## config.mk

```make
export PLATFORM = asap7
export DESIGN_NAME = encoder_scan_seq
export DESIGN_NICKNAME = d
export VERILOG_FILES = /design/src/rtl/encoder_scan_pkg.sv /design/src/rtl/find_first_set.sv /design/src/rtl/encoder_scan_seq.sv
export SDC_FILE = /design/constraint.sdc
export NUM_CORES = 1
export LEC_CHECK = 0
export BUFFER_PORTS_ARGS = -buffer_cell BUFx2_ASAP7_75t_R
export CAP_MARGIN = 20
export CORE_MARGIN = 2.5
export CORE_UTILIZATION = 55
export CORNER = TC
export CTS_CLUSTER_DIAMETER = 15
export DETAILED_ROUTE_END_ITERATION = 8
export PLACE_DENSITY = 0.81
export SYNTH_ARGS = -nofsm -noshare
export SYNTH_HDL_FRONTEND = slang
export SYNTH_SLANG_ARGS = --single-unit
export TNS_END_PERCENT = 50
```

## constraint.sdc

```tcl
# times in ps, capacitances in fF
create_clock -name clk -period 610 [get_ports clk]
set_clock_uncertainty 20 [all_clocks]
set_input_delay 30.5 -clock clk [delete_from_list [all_inputs] [get_ports clk]]
set_output_delay 30.5 -clock clk [all_outputs]
set_load 2 [all_outputs]
```

## src/rtl/encoder_scan_pkg.sv

```systemverilog
// Shared types and helpers for the sequential scan encoder.
package encoder_scan_pkg;

  typedef enum logic {
    S_IDLE = 1'b0,
    S_OUT  = 1'b1
  } state_t;

  // popcount takes a fixed maximum width; callers zero-extend, so N may not exceed it.
  localparam int unsigned POP_MAX_W = 256;
  localparam int unsigned ZERO_IDX  = 0;

  function automatic int unsigned popcount(input logic [POP_MAX_W-1:0] v);
    int unsigned c;
    c = 0;
    for (int i = 0; i < POP_MAX_W; i++) begin
      if (v[i]) c++;
    end
    return c;
  endfunction

endpackage

```

## src/rtl/find_first_set.sv

```systemverilog
// Combinational find-first-set: index of the lowest (or, with MSB_FIRST, highest) set bit.
module find_first_set
  import encoder_scan_pkg::*;
#(
  parameter  int N         = 8,
  parameter  bit MSB_FIRST = 1'b0,
  localparam int IDXW      = $clog2(N)
) (
  input  logic [N-1:0]    vec,
  output logic [IDXW-1:0] idx,
  output logic            found
);

  int unsigned j;

  // NOTE: every output gets a default before the loop so no latch is inferred.
  always_comb begin
    idx   = IDXW'(ZERO_IDX);
    found = 1'b0;
    j     = 0;
    // The last hit in the walk wins, so the walk runs away from the preferred end.
    for (int i = 0; i < N; i++) begin
      j = MSB_FIRST ? i : N - 1 - i;
      if (vec[j]) begin
        idx   = IDXW'(j);
        found = 1'b1;
      end
    end
  end

endmodule

```

## src/rtl/encoder_scan_seq.sv

```systemverilog
// Sequential scan encoder: emits the index of every set request bit, one per handshake.
// Build option: define ENC_SCAN_MSB_FIRST_EN to scan from the highest set bit downward.
module encoder_scan_seq
  import encoder_scan_pkg::*;
#(
  parameter  int N    = 8,
  localparam int IDXW = $clog2(N)
) (
  input  logic            clk,
  input  logic            rst_n,
  input  logic            en,
  input  logic            req_valid,
  output logic            req_ready,
  input  logic [N-1:0]    req_vec,
  output logic            idx_valid,
  input  logic            idx_ready,
  output logic [IDXW-1:0] idx,
  output logic            idx_last,
  output logic            idx_zero,
  output logic [IDXW:0]   pop_cnt
);

`ifdef ENC_SCAN_MSB_FIRST_EN
  localparam bit MSB_FIRST = 1'b1;
`else
  localparam bit MSB_FIRST = 1'b0;
`endif

  state_t          state, state_next;
  logic [N-1:0]    mask, mask_next;
  logic            capture, load;
  logic [IDXW-1:0] ffs_idx;
  logic            ffs_found;
  int unsigned     next_cnt;

  assign req_ready = en && (state == S_IDLE);
  assign idx_valid = (state == S_OUT);

  always_comb begin
    state_next = state;
    mask_next  = mask;
    capture    = 1'b0;
    load       = 1'b0;
    unique case (state)
      S_IDLE: begin
        if (en && req_valid) begin
          capture    = 1'b1;
          load       = 1'b1;
          mask_next  = req_vec;
          state_next = S_OUT;
        end
      end
      S_OUT: begin
        // Dropping en wins over a concurrent handshake and discards the rest of the scan.
        if (!en) begin
          mask_next  = '0;
          state_next = S_IDLE;
        end else if (idx_ready) begin
          if (idx_last) begin
            mask_next  = '0;
            state_next = S_IDLE;
          end else begin
            mask_next = mask & ~(N'(1) << idx);
            load      = 1'b1;
          end
        end
      end
      default: state_next = S_IDLE;
    endcase
  end

  find_first_set #(
    .N         (N),
    .MSB_FIRST (MSB_FIRST)
  ) u_ffs (
    .vec   (mask_next),
    .idx   (ffs_idx),
    .found (ffs_found)
  );

  assign next_cnt = popcount(POP_MAX_W'(mask_next));

  // NOTE: sequential state uses non-blocking assignments so every register samples pre-edge values.
  always_ff @(posedge clk) begin
    if (!rst_n) begin
      state    <= S_IDLE;
      mask     <= '0;
      idx      <= '0;
      idx_last <= 1'b0;
      idx_zero <= 1'b0;
      pop_cnt  <= '0;
    end else begin
      state <= state_next;
      mask  <= mask_next;
      if (load) begin
        // An empty vector still yields one terminal beat at the zero index.
        idx      <= ffs_found ? ffs_idx : IDXW'(ZERO_IDX);
        idx_last <= !ffs_found || (next_cnt == 1);
      end
      if (capture) begin
        idx_zero <= !ffs_found;
        pop_cnt  <= (IDXW+1)'(next_cnt);
      end
    end
  end

endmodule

```

## asap7_excerpts/config.mk

```make
# Some lines of asap7/config.mk
# A value set with ?= is a default, which the design's own settings replace.
export DONT_USE_CELLS          = *x1p*_ASAP7* *xp*_ASAP7*
export DONT_USE_CELLS          += SDF* ICG*
export MIN_ROUTING_LAYER       ?= M2
export MIN_CLK_ROUTING_LAYER   ?= M4
export MAX_ROUTING_LAYER       ?= M7
```

## asap7_excerpts/tech.lef

```lef
# Some lines of asap7/lef/asap7_tech_1x_201209.lef
LAYER M2
  TYPE ROUTING ;
  DIRECTION HORIZONTAL ;
  WIDTH 0.018 ;
  PITCH 0.045 0.036 ;
END M2
LAYER M3
  TYPE ROUTING ;
  DIRECTION VERTICAL ;
  PITCH 0.036 ;
  WIDTH 0.018 ;
END M3
LAYER M4
  TYPE ROUTING ;
  DIRECTION HORIZONTAL ;
  PITCH 0.048 ;
  WIDTH 0.024 ;
END M4
LAYER M5
  TYPE ROUTING ;
  DIRECTION VERTICAL ;
  PITCH 0.048 ;
  WIDTH 0.024 ;
END M5
LAYER M6
  TYPE ROUTING ;
  DIRECTION HORIZONTAL ;
  PITCH 0.064 ;
  WIDTH 0.032 ;
END M6
LAYER M7
  TYPE ROUTING ;
  DIRECTION VERTICAL ;
  PITCH 0.064 ;
  WIDTH 0.032 ;
  TYPE ROUTING ;
  DIRECTION VERTICAL ;
END M7
# Some lines of asap7/lef/asap7sc7p5t_28_R_1x_220121a.lef
SITE asap7sc7p5t
  CLASS CORE ;
  SIZE 0.054 BY 0.270 ;
END asap7sc7p5t
```

## asap7_excerpts/setRC.tcl

```tcl
# Some lines of asap7/setRC.tcl
# kohm/um and fF/um, for estimates until the routed wires are extracted.
set_layer_rc -layer M2 -resistance 4.62311E-02 -capacitance 1.84542E-01
set_layer_rc -layer M3 -resistance 3.63251E-02 -capacitance 1.53955E-01
set_layer_rc -layer M4 -resistance 2.03083E-02 -capacitance 1.89434E-01
set_layer_rc -layer M5 -resistance 1.93005E-02 -capacitance 1.71593E-01
set_layer_rc -layer M6 -resistance 1.18619E-02 -capacitance 1.76146E-01
set_layer_rc -layer M7 -resistance 1.25311E-02 -capacitance 1.47030E-01
set_wire_rc -signal -resistance 3.23151E-02 -capacitance 1.73323E-01
set_wire_rc -clock -resistance 5.13971E-02 -capacitance 1.44549E-01
```

## asap7_excerpts/cells.lib

```liberty
/* Excerpt of the cell library that the flow read, with its values unchanged. Cells: for some kinds
   of gate, the type with the most total area after synthesis of the first run. It also covers part
   of the worst setup path after synthesis of the first run. Delay tables are given for some arcs of
   that path. Where several tables fit an arc's edges, the slowest sets its delay; tables that set
   no delay on this path are left out. Further tables are examples, with their first few index
   points only. All files have the units and conditions of the first. Everything else is left out.
   */
/* asap7/lib/NLDM/asap7sc7p5t_AO_RVT_TT_nldm_211120.lib.gz */
library (asap7sc7p5t_AO_RVT_TT_nldm_211120) {
  delay_model : table_lookup;
  capacitive_load_unit (1,ff);
  leakage_power_unit : "1pW";
  time_unit : "1ps";
  voltage_unit : "1V";
  nom_temperature : 25;
  nom_voltage : 0.7;
  operating_conditions (PVT_0P7V_25C) {
    process : 1;
    temperature : 25;
    voltage : 0.7;
  }
  lu_table_template (delay_template_7x7_x1) {
    variable_1 : input_net_transition;
    variable_2 : total_output_net_capacitance;
  }
  power_lut_template (power_template_7x7_x1) {
    variable_1 : input_transition_time;
    variable_2 : total_output_net_capacitance;
  }
  cell (AO21x1_ASAP7_75t_R) {
    area : 0.08748;
    leakage_power () {
      value : 121.333;
    }
    pin (Y) {
      direction : output;
      function : "(A1 * A2) + (B)";
      max_capacitance : 46.08;
      internal_power () {
        related_pin : "B";
        when : "(!A1 * !A2)";
        rise_power (power_template_7x7_x1) {
          index_1 ("5, 10");
          index_2 ("0.72, 1.44, 2.88");
          values ( \
            "0.101072, 0.105126, 0.108445", \
            "0.096912, 0.100737, 0.104178" \
          );
        }
      }
    }
    pin (A1) {
      direction : input;
      capacitance : 0.556025;
    }
    pin (A2) {
      direction : input;
      capacitance : 0.57002;
    }
    pin (B) {
      direction : input;
      capacitance : 0.570737;
    }
  }
  cell (AO221x2_ASAP7_75t_R) {
    area : 0.16038;
    pin (Y) {
      direction : output;
      function : "(A1 * A2) + (B1 * B2) + (C)";
      max_capacitance : 92.16;
      timing () {
        related_pin : "A2";
        timing_sense : positive_unate;
        timing_type : combinational;
        when : "(A1 * !B1 * !B2 * !C)";
        cell_rise (delay_template_7x7_x1) {
          index_1 ("5, 10, 20, 40, 80, 160, 320");
          index_2 ("1.44, 2.88, 5.76, 11.52, 23.04, 46.08, 92.16");
          values ( \
            "31.2307, 35.4259, 42.3884, 54.6774, 77.893, 123.665, 214.846", \
            "32.4111, 36.6088, 43.5511, 55.8272, 79.0646, 124.831, 216.011", \
            "34.6651, 38.8477, 45.8218, 58.1025, 81.338, 127.111, 218.294", \
            "39.5176, 43.5745, 50.671, 62.8678, 86.1055, 131.861, 223.057", \
            "47.4874, 51.7965, 58.8605, 71.2128, 94.4863, 140.263, 231.462", \
            "59.5374, 63.9683, 71.2995, 83.7729, 107.114, 152.929, 244.2", \
            "76.5104, 81.4361, 89.062, 101.816, 125.144, 170.965, 262.202" \
          );
        }
      }
    }
    pin (A1) {
      direction : input;
      capacitance : 0.47135;
    }
    pin (A2) {
      direction : input;
      capacitance : 0.437134;
    }
    pin (B1) {
      direction : input;
      capacitance : 0.517559;
    }
    pin (B2) {
      direction : input;
      capacitance : 0.484716;
    }
    pin (C) {
      direction : input;
      capacitance : 0.481283;
    }
  }
}
/* asap7/lib/NLDM/asap7sc7p5t_INVBUF_RVT_TT_nldm_220122.lib.gz */
library (asap7sc7p5t_INVBUF_RVT_TT_nldm_211120) {
  lu_table_template (delay_template_7x7_x1) {
    variable_1 : input_net_transition;
    variable_2 : total_output_net_capacitance;
  }
  cell (BUFx6f_ASAP7_75t_R) {
    area : 0.1458;
    pin (Y) {
      direction : output;
      function : "A";
      max_capacitance : 184.32;
      timing () {
        related_pin : "A";
        timing_sense : positive_unate;
        timing_type : combinational;
        cell_rise (delay_template_7x7_x1) {
          index_1 ("5, 10, 20, 40, 80, 160, 320");
          index_2 ("2.88, 5.76, 11.52, 23.04, 46.08, 92.16, 184.32");
          values ( \
            "14.6889, 17.1104, 21.3629, 29.3102, 44.8283, 75.684, 137.297", \
            "16.4199, 18.8364, 23.095, 31.0416, 46.5694, 77.4367, 139.047", \
            "19.7255, 22.1322, 26.3731, 34.3126, 49.7557, 80.5637, 142.182", \
            "24.7103, 27.1907, 31.4782, 39.4574, 54.9336, 85.8037, 147.427", \
            "31.5073, 34.1041, 38.4662, 46.4557, 61.9693, 92.7839, 154.335", \
            "40.4254, 43.3018, 47.886, 55.9021, 71.342, 102.21, 164.215", \
            "51.7087, 55.0676, 60.1395, 68.4044, 83.7605, 114.497, 176.085" \
          );
        }
      }
    }
    pin (A) {
      direction : input;
      capacitance : 1.20287;
    }
  }
}
/* asap7/lib/NLDM/asap7sc7p5t_SEQ_RVT_TT_nldm_220123.lib */
library (asap7sc7p5t_SEQ_RVT_TT_nldm_220123) {
  power_lut_template (passive_power_template_7x1) {
    variable_1 : input_transition_time;
  }
  cell (DFFHQNx1_ASAP7_75t_R) {
    area : 0.2916;
    leakage_power () {
      value : 229.737;
    }
    pin (QN) {
      direction : output;
      function : "IQN";
      max_capacitance : 46.08;
    }
    pin (CLK) {
      direction : input;
      capacitance : 0.474736;
      internal_power () {
        when : "(!D * !QN)";
        fall_power (passive_power_template_7x1) {
          index_1 ("5, 10");
          values ( \
            "0.573837, 0.570405" \
          );
        }
      }
    }
    pin (D) {
      direction : input;
      capacitance : 0.558822;
    }
    ff (IQN,IQNN) {
      clocked_on : "CLK";
      next_state : "!D";
    }
  }
}
/* asap7/lib/NLDM/asap7sc7p5t_SIMPLE_RVT_TT_nldm_211120.lib.gz */
library (asap7sc7p5t_SIMPLE_RVT_TT_nldm_211120) {
  cell (NAND2x1_ASAP7_75t_R) {
    area : 0.08748;
    leakage_power () {
      value : 91.2355;
    }
    pin (Y) {
      direction : output;
      function : "(!A) + (!B)";
      max_capacitance : 46.08;
    }
    pin (A) {
      direction : input;
      capacitance : 0.990183;
    }
    pin (B) {
      direction : input;
      capacitance : 0.990331;
    }
  }
}
```

# Cells and area after synthesis of the first run, for the excerpt's cell types
synth_cells_by_type:
  columns: ["cell", "count", "area_um2"]
  rows:
  - ["DFFHQNx1", 18, 5.249]
  - ["AO21x1", 20, 1.750]
  - ["NAND2x1", 18, 1.575]
  - ["AO221x2", 1, 0.160]
  - ["BUFx6f", 1, 0.146]
  - ["other types (31)", 119, 11.562]
  - ["total", 177, 20.441]

# Cell delays on the worst setup path before layout of the first run
# No wires, ideal clock.
synth_path_start:
  path_kind: "register -> register"
  launch_clk_at_ps: 0.0
synth_arcs:
  columns: ["cell", "arc", "edge_in_out", "input_transition_ps", "fanout", "load_fF", "arc_delay_ps", "out_arrival_ps"]
  rows:
  - ["DFFHQNx1", "CLK -> QN", "rise -> rise", 0.0, 4, 2.17, 54.1, 54.1]
  - ["AND3x1", "A -> Y", "rise -> rise", 31.1, 1, 1.20, 31.3, 85.4]
  - ["BUFx6f", "A -> Y", "rise -> rise", 17.3, 8, 8.08, 22.9, 108.3]
  - ["BUFx12f", "A -> Y", "rise -> rise", 16.2, 10, 7.76, 19.9, 128.2]
  - ["AO21x1", "A2 -> Y", "rise -> rise", 11.1, 5, 2.86, 27.9, 156.0]
  - ["AND2x2", "B -> Y", "rise -> rise", 28.9, 3, 2.12, 28.1, 184.1]
  - ["XNOR2x2", "A -> Y", "rise -> fall", 15.1, 2, 1.84, 38.0, 222.2]
  - ["OR3x1", "A -> Y", "fall -> fall", 13.4, 2, 1.34, 30.9, 253.0]
  - ["NAND2x1", "A -> Y", "fall -> rise", 16.2, 1, 1.49, 17.6, 270.6]
  - ["FAx1", "CI -> SN", "rise -> rise", 21.1, 3, 2.38, 68.8, 339.4]
  - ["NAND2x1", "A -> Y", "rise -> fall", 77.2, 2, 1.10, 18.2, 357.7]
  - ["OR5x1", "E -> Y", "fall -> fall", 18.8, 3, 2.63, 58.7, 416.4]
  - ["NAND2x1", "B -> Y", "fall -> rise", 30.0, 2, 1.10, 17.7, 434.1]
  - ["AND3x1", "C -> Y", "rise -> rise", 19.2, 1, 0.44, 24.4, 458.5]
  - ["AO221x2", "A2 -> Y", "rise -> rise", 10.7, 1, 0.56, 30.0, 488.6]
synth_path_end:
  arrival_ps: 488.6
  required_ps: 569.7
  setup_slack_ps: 81.2

==> results of run 1 <==
-- final timing paths --
kind	depth (start not counted)	slack, ps	from	endpoint
worst max-delay path	13	41	idx_valid$_SDFF_PN0_	pop_cnt[2]$_SDFFE_PN0P_
worst min-delay path	2	2	rst_n	mask[4]$_SDFF_PN0_
worst max register to register	13	41	idx_valid$_SDFF_PN0_	pop_cnt[2]$_SDFFE_PN0P_
worst min register to register	2	46	pop_cnt[1]$_SDFFE_PN0P_	pop_cnt[1]$_SDFFE_PN0P_
-- cells in the final DEF, fill, tap and decap left out --
master	synthesis	routed
BUFx3_ASAP7_75t_R	0	2
AO21x1_ASAP7_75t_R	20	20
AND3x1_ASAP7_75t_R	15	15
XNOR2x2_ASAP7_75t_R	1	1
OR5x1_ASAP7_75t_R	1	1
AO221x1_ASAP7_75t_R	1	1
OR2x2_ASAP7_75t_R	2	2
OAI22x1_ASAP7_75t_R	1	1
FAx1_ASAP7_75t_R	1	1
NOR2x1_ASAP7_75t_R	9	9
DFFHQNx1_ASAP7_75t_R	18	18
AO21x2_ASAP7_75t_R	2	2
INVx1_ASAP7_75t_R	16	16
OR3x1_ASAP7_75t_R	7	7
NAND2x1_ASAP7_75t_R	18	18
OA21x2_ASAP7_75t_R	5	5
NOR2x2_ASAP7_75t_R	1	1
BUFx4f_ASAP7_75t_R	1	1
OA22x2_ASAP7_75t_R	2	2
AO32x1_ASAP7_75t_R	1	1
AND2x2_ASAP7_75t_R	16	16
OAI21x1_ASAP7_75t_R	1	1
AOI21x1_ASAP7_75t_R	2	2
AND5x1_ASAP7_75t_R	2	2
XOR2x2_ASAP7_75t_R	1	1
NAND3x1_ASAP7_75t_R	2	2
OR4x1_ASAP7_75t_R	5	5
BUFx2_ASAP7_75t_R	5	26
OA221x2_ASAP7_75t_R	1	1
AOI221x1_ASAP7_75t_R	1	1
INVx3_ASAP7_75t_R	1	1
OA211x2_ASAP7_75t_R	10	10
AND4x1_ASAP7_75t_R	4	4
AO22x1_ASAP7_75t_R	1	1
AO221x2_ASAP7_75t_R	1	1
-- worst max-delay path: stages, from the launching register on --
cell and delay, ps:
DFFHQNx1_ASAP7_75t_R 60, AND3x1_ASAP7_75t_R 67, NOR2x1_ASAP7_75t_R 23, AO21x1_ASAP7_75t_R 34, NAND2x1_ASAP7_75t_R 38, AOI21x1_ASAP7_75t_R 22, OR3x1_ASAP7_75t_R 37, NAND2x1_ASAP7_75t_R 19
FAx1_ASAP7_75t_R 76, NAND2x1_ASAP7_75t_R 21, OR5x1_ASAP7_75t_R 61, NAND2x1_ASAP7_75t_R 20, AND3x1_ASAP7_75t_R 25, AO221x2_ASAP7_75t_R 30
-- power breakdown --
| group | switching, mW | internal, mW | total, mW |
|---|---|---|---|
| Clock | 0.0115 | 0.00807 | 0.0196 |
| Sequential | 0.00200 | 0.0380 | 0.0400 |
| Combinational | 0.0219 | 0.0194 | 0.0413 |
| Total | 0.0354 | 0.0655 | 0.101 |
-- cell families (layout without fill, tap and decap cells) --
logic type / Yosys count / count (layout)
DFF: 18 / 18
xor gates and xnor gates: 2 / 2
adders and majority gates: 1 / 1
AOI/OAI and AO/OA: 49 / 49
and+or+nand+nor: 82 / 82
buffers and inverters: 25 / 46
-- metrics by stage --
| step | worst slack, ps | power [mW] | util | cells | cell area (sq um) |
|---|---|---|---|---|---|
| floorplan | 81.2 | 0.0776 | - | 177 | 20.4 |
| global placement | 63.3 | 0.0823 | 0.660 | 236 | 22.6 |
| detailed placement | 49.7 | 0.0828 | 0.660 | 236 | 22.6 |
| CTS | 47.7 | 0.101 | 0.670 | 240 | 23.0 |
| global route | 21.0 | 0.104 | 0.670 | 240 | 23.0 |
| finish | 40.9 | 0.101 | 0.670 | 240 | 23.0 |
-- layer usage --
layer | track usage | vias up | wire (um)
M1 | - | 669 | -
M2 | 0.0945 | 879 | 167
M3 | 0.0806 | 78 | 204
M4 | 0.0134 | 14 | 34
M5 | 0.0100 | 0 | 12
M6 | 0 | 0 | 0
M7 | 0 | - | 0
-- flip-flops by register name (all words and copies together) (netlist names) --
name	count
mask	8
pop_cnt	4
idx	3
idx_last	1
idx_valid	1
idx_zero	1
-- cell type report --
type	instances	area, sq um	share of cell area
multi-input cells	134	13.5	0.589
inverters	17	0.773	0.0337
well taps	42	1.22	0.0533
clock buffers	4	0.335	0.0146
repair buffers	25	1.85	0.0806
flip-flops and latches	18	5.25	0.229
==> reports/results.md, run 1 <==
- **Max rail drop VDD** 1.40 mV
- **Netlist Area Pre-Place** 20.4 sq um
- **buffers inserted during post-CTS setup optimization** 0
- **final sum of negative setup slack** 0 ps
- **syn_nets** 191
- **required time at the endpoint of the critical path** 625 ps
- **simple-gate share of the synthesized area** 0.372
- **DR vias/cell** 6.83
- **leading register cell type out of synthesis** DFFHQNx1_ASAP7_75t_R
- **kind of capture point of the worst setup path** register
- **xor and xnor area share after synthesis** 0.0157
- **max-slew violation total from the final report** 0
- **CP Max Fanout** 11
- **total CTS buffers** 3
- **Worst-Margin Slew** 105 ps
- **Post-Synthesis Mean Instance Area** 0.115 sq um
- **hpwl dp** 340 um
- **result of the run** complete, no violations
- **CTS sink cnt** 18
- **Cell variety after synth** 36
- **max_slew headroom** 0.673
- **total global routing overflow** 0
- **area of the die** 123 sq um
- **portion of synthesized cell area occupied by the leading cell type** 0.257
- **final weighted congestion in routability-driven placement** 0.490
- **most common cell in the netlist** AO21x1_ASAP7_75t_R
- **htree depth** 1
- **Crit Path Category** register to register
- **sequential area share after synthesis** 0.257
- **number of buffers between clock root and the deepest sink** 2
- **main area contributors after synthesis** DFFHQNx1_ASAP7_75t_R (26%), AO21x1_ASAP7_75t_R (8.6%), NAND2x1_ASAP7_75t_R (7.7%)
- **DR DRC count** 0
- **die width** 11.1 um
- **worst min-delay path category** primary input to register
- **initial core utilization** 0.596
- **setup repair after global routing missed its margin** no
- **top cell type by total area after synthesis** DFFHQNx1_ASAP7_75t_R
- **leakage power total** 19.8 nW
- **final antenna-violating net count** 0
- **buffers added on ports** 23
- **final count of hold timing violations** 0
- **filler cell count** 196
- **vertical extent of the die** 11.1 um
- **type of element launching the critical path** register
- **share of flip-flops with an asynchronous set or reset** 0
- **number of hold buffers added after CTS** 0
- **n_diodes** 0
- **boundary pin count** 24
- **total routed wirelength** 417 um
- **Warnings, synthesis** 1
- **Via Count** 1640
- **largest family of logic cells by synthesized area** simple AND/OR/NAND/NOR gates
- **data arrival at the endpoint of the critical path** 584 ps
- **signed area change from the synthesized netlist to the final layout** 12.3%
- **vias in the first global route** 1510
- **Post-layout nets** 213
- **number of design-rule violations left by the first detailed-router iteration** 93
- **Fin Hold WS** 2.39 ps
- **power density of the placed cells** 4400 nW/um^2
- **overall global routing resource usage** 0.0411
- **max-cap viol count** 0
- **number of gates given a new drive strength after cts** 0
- **area share of fa/ha/maj cells after synthesis** 0.00999
- **first-pass GRT wire length** 678 um
- **placeable core area** 34.3 sq um
- **post-synthesis sequential element count** 18
- **min Tclk post-route** 569 ps
- **maximum number of pins on one net before global-route repair** 21
- **clock latency on the worst-skew pair** 46 ps
- **share of post-route cells with drive strength above 1** 0.364
- **Gate Count Post-Synth** 177
- **post-synthesis compound-gate area fraction** 0.265
- **Root Buffer Master** BUFx2_ASAP7_75t_R
- **routed wirelength normalized by instance count** 1.74 um
- **clk slew on worst S/H paths** 34 ps
- **number of rows in the core area** 21
- **CTS tree** done
- **first-pass iteration count of the detailed router** 3
- **final period utilization** 0.933
- **Finish-stage setup viols** 0
- **most frequent cells after synthesis** AO21x1_ASAP7_75t_R (20), DFFHQNx1_ASAP7_75t_R (18), NAND2x1_ASAP7_75t_R (18)
- **fmax** 1760 MHz
Power figures use the tool's default switching activity.
==> inputs of run 2 (changes only) <==
--- a/config.mk
+++ b/config.mk
@@ -13,6 +13,7 @@
 export CTS_CLUSTER_DIAMETER = 15
 export DETAILED_ROUTE_END_ITERATION = 8
 export PLACE_DENSITY = 0.81
+export RECOVER_POWER = 100
 export SYNTH_ARGS = -nofsm -noshare
 export SYNTH_HDL_FRONTEND = slang
 export SYNTH_SLANG_ARGS = --single-unit
==> run 2 against run 1 <==
Flip-flop and latch count unchanged. Non-clock buffer count is the same. Critical path depth unchanged. Maximum frequency up 0.30%. Highest routed layer unchanged. Power shrank 0.13%.
==> reports/results.md, run 2 (same netlist as run 1, synthesis figures left out) <==
- **CTS sink cnt** 18, unchanged
- **first-pass GRT wire length** 678 um, unchanged
- **Post-layout nets** 213, unchanged
- **final setup margin** 42.6 ps, +1.68 ps
- **Post-Place Setup Slack** 49.7 ps, unchanged
- **boundary pin count** 24, unchanged
- **overall global routing resource usage** 0.0411, unchanged
- **number of gates given a new drive strength after cts** 0, unchanged
- **Fin Hold WS** 2.72 ps, +0.328 ps
- **final weighted congestion in routability-driven placement** 0.490, unchanged
- **number of hold buffers added after CTS** 0, unchanged
- **hpwl dp** 340 um, unchanged
- **worst min-delay path category** primary input to register
- **result of the run** complete, no violations
- **number of rows in the core area** 21, unchanged
- **final period utilization** 0.930, -0.00275
- **kind of capture point of the worst setup path** register
- **initial core utilization** 0.596, unchanged
- **power density of the placed cells** 4400 nW/um^2, about the same
- **worst hold endpoint** mask[4]$_SDFF_PN0_
- **max-cap viol count** 0, unchanged
- **number of design-rule violations left by the first detailed-router iteration** 88, -5.4%
- **max-slew violation total from the final report** 0, unchanged
- **Max rail drop VDD** 1.40 mV, about the same
- **Worst R2R End** pop_cnt[2]$_SDFFE_PN0P_
- **worst reg2reg startpoint** idx_valid$_SDFF_PN0_
- **DR DRC count** 0, unchanged
- **largest registers** mask: 8 flops, pop_cnt: 4 flops, idx: 3 flops
- **buffers inserted during post-CTS setup optimization** 0, unchanged
- **CP Max Fanout** 11, unchanged
- **routed wirelength normalized by instance count** 1.74 um, unchanged
- **area of the die** 123 sq um, unchanged
- **setup repair after global routing missed its margin** no
- **overall power after layout** 0.101 mW, -0.13%
- **vias in the first global route** 1510, unchanged
- **first-pass iteration count of the detailed router** 3, unchanged
- **most common cell after layout, fill and taps aside** BUFx2_ASAP7_75t_R
- **Largest register FFs** 8, unchanged
- **DR vias/cell** 6.85, +0.30%
- **maximum number of pins on one net before global-route repair** 21, unchanged
- **final antenna-violating net count** 0, unchanged
- **Placed Area** 22.6 sq um, unchanged
- **signed area change from the synthesized netlist to the final layout** 12.1%
- **buffers added on ports** 23, unchanged
- **type of element launching the critical path** register
- **leakage power total** 19.7 nW, -0.67%
- **Most Used Layer, Global Route** M2
- **share of the core filled with cells** 0.668, -0.00128
- **placeable core area** 34.3 sq um, unchanged
- **final sum of negative setup slack** 0 ps, unchanged
- **Post-Layout Cell Count** 240, unchanged
- **total CTS buffers** 3, unchanged
- **share of post-route cells with drive strength above 1** 0.359, -0.00505
- **final count of hold timing violations** 0, unchanged
- **top register by number of flip-flops** mask
- **total routed wirelength** 417 um, unchanged
- **min Tclk post-route** 567 ps, -1.68 ps
- **M4 GRT Util** 0.0134, unchanged
- **R2R depth** 13, unchanged
- **Finish-stage setup viols** 0, unchanged
- **Worst-Margin Slew** 104 ps, -0.834 ps
- **M2 routing resource usage after global routing** 0.0945, unchanged
- **CTS tree** done
- **top library cells by usage in the layout, fill and taps aside** BUFx2_ASAP7_75t_R (28), AO21x1_ASAP7_75t_R (21), NAND2x1_ASAP7_75t_R (18), DFFHQNx1_ASAP7_75t_R (18)
- **vertical extent of the die** 11.1 um, unchanged
- **Root Buffer Master** BUFx2_ASAP7_75t_R
- **worst setup slack for register-to-register paths** 43 ps, +2 ps
- **max_slew headroom** 0.676, +0.00260
- **clock latency on the worst-skew pair** 46 ps, about the same
- **total non-filler cell area in the finished layout** 22.9 sq um, -0.19%
- **n_diodes** 0, unchanged
- **htree depth** 1, unchanged
- **total global routing overflow** 0, unchanged
- **Crit Path Category** register to register
- **hold depth** 2, unchanged
- **data arrival at the endpoint of the critical path** 582 ps, -2 ps
- **Global Route M3 Usage** 0.0806, unchanged
- **hold path start** rst_n
- **placed cell count** 236, unchanged
- **Via Count** 1645, +0.30%
- **required time at the endpoint of the critical path** 625 ps, about the same
- **fmax** 1760 MHz, +0.30%
- **number of buffers between clock root and the deepest sink** 2, unchanged
- **clk slew on worst S/H paths** 34 ps, about the same
- **die width** 11.1 um, unchanged
## run 2: changes by cell type in the layout (fill, tap and decap cells not counted)
cell / change
BUFx2_ASAP7_75t_R: +2
BUFx3_ASAP7_75t_R: -2
AO21x1_ASAP7_75t_R: +1
AO21x2_ASAP7_75t_R: -1
## run 2: where the power goes
part	switching, mW	leakage [nW]	internal, mW
Clock	0.0115	0.341	0.00807
Sequential	0.00200	4.01	0.0380
Combinational	0.0219	15.3	0.0193
Total	0.0354	19.7	0.0654
## run 2: area by class of cell
| class | instances | area [sq um] |
|---|---|---|
| clock buffers | 4 | 0.335 |
| fillers | 194 | 11.4 |
| inverters | 17 | 0.773 |
| multi-input cells | 134 | 13.5 |
| flip-flops and latches | 18 | 5.25 |
| well taps | 42 | 1.22 |
| repair buffers | 25 | 1.82 |
## run 2: critical path, cell delays in order, from the launching register on
cell and delay (ps):
DFFHQNx1_ASAP7_75t_R 59, AND3x1_ASAP7_75t_R 67, NOR2x1_ASAP7_75t_R 23, AO21x1_ASAP7_75t_R 34
NAND2x1_ASAP7_75t_R 38, AOI21x1_ASAP7_75t_R 22, OR3x1_ASAP7_75t_R 37, NAND2x1_ASAP7_75t_R 19
FAx1_ASAP7_75t_R 76, NAND2x1_ASAP7_75t_R 21, OR5x1_ASAP7_75t_R 60, NAND2x1_ASAP7_75t_R 19
AND3x1_ASAP7_75t_R 25, AO221x2_ASAP7_75t_R 30
## run 2: worst max-delay path by stage
stage / startpoint / endpoint / slack [ps] / depth (start not counted)
2_1_floorplan: idx_valid$_SDFF_PN0_ / pop_cnt[2]$_SDFFE_PN0P_ / 81 / 14
3_3_place_gp: en / pop_cnt[2]$_SDFFE_PN0P_ / 63 / 14
3_5_place_dp: en / pop_cnt[2]$_SDFFE_PN0P_ / 50 / 14
4_1_cts: idx_valid$_SDFF_PN0_ / pop_cnt[2]$_SDFFE_PN0P_ / 48 / 13
5_1_grt: idx_valid$_SDFF_PN0_ / pop_cnt[2]$_SDFFE_PN0P_ / 22 / 13
6_report: idx_valid$_SDFF_PN0_ / pop_cnt[2]$_SDFFE_PN0P_ / 43 / 13
## run 2: layer usage
layer / routed length [um] / part of all wire / vias up
M1: - / - / 669
M2: 164 / 0.39 / 874
M3: 204 / 0.49 / 88
M4: 36 / 0.086 / 14
M5: 12 / 0.029 / 0
M6: 0 / 0 / 0
M7: 0 / 0 / -
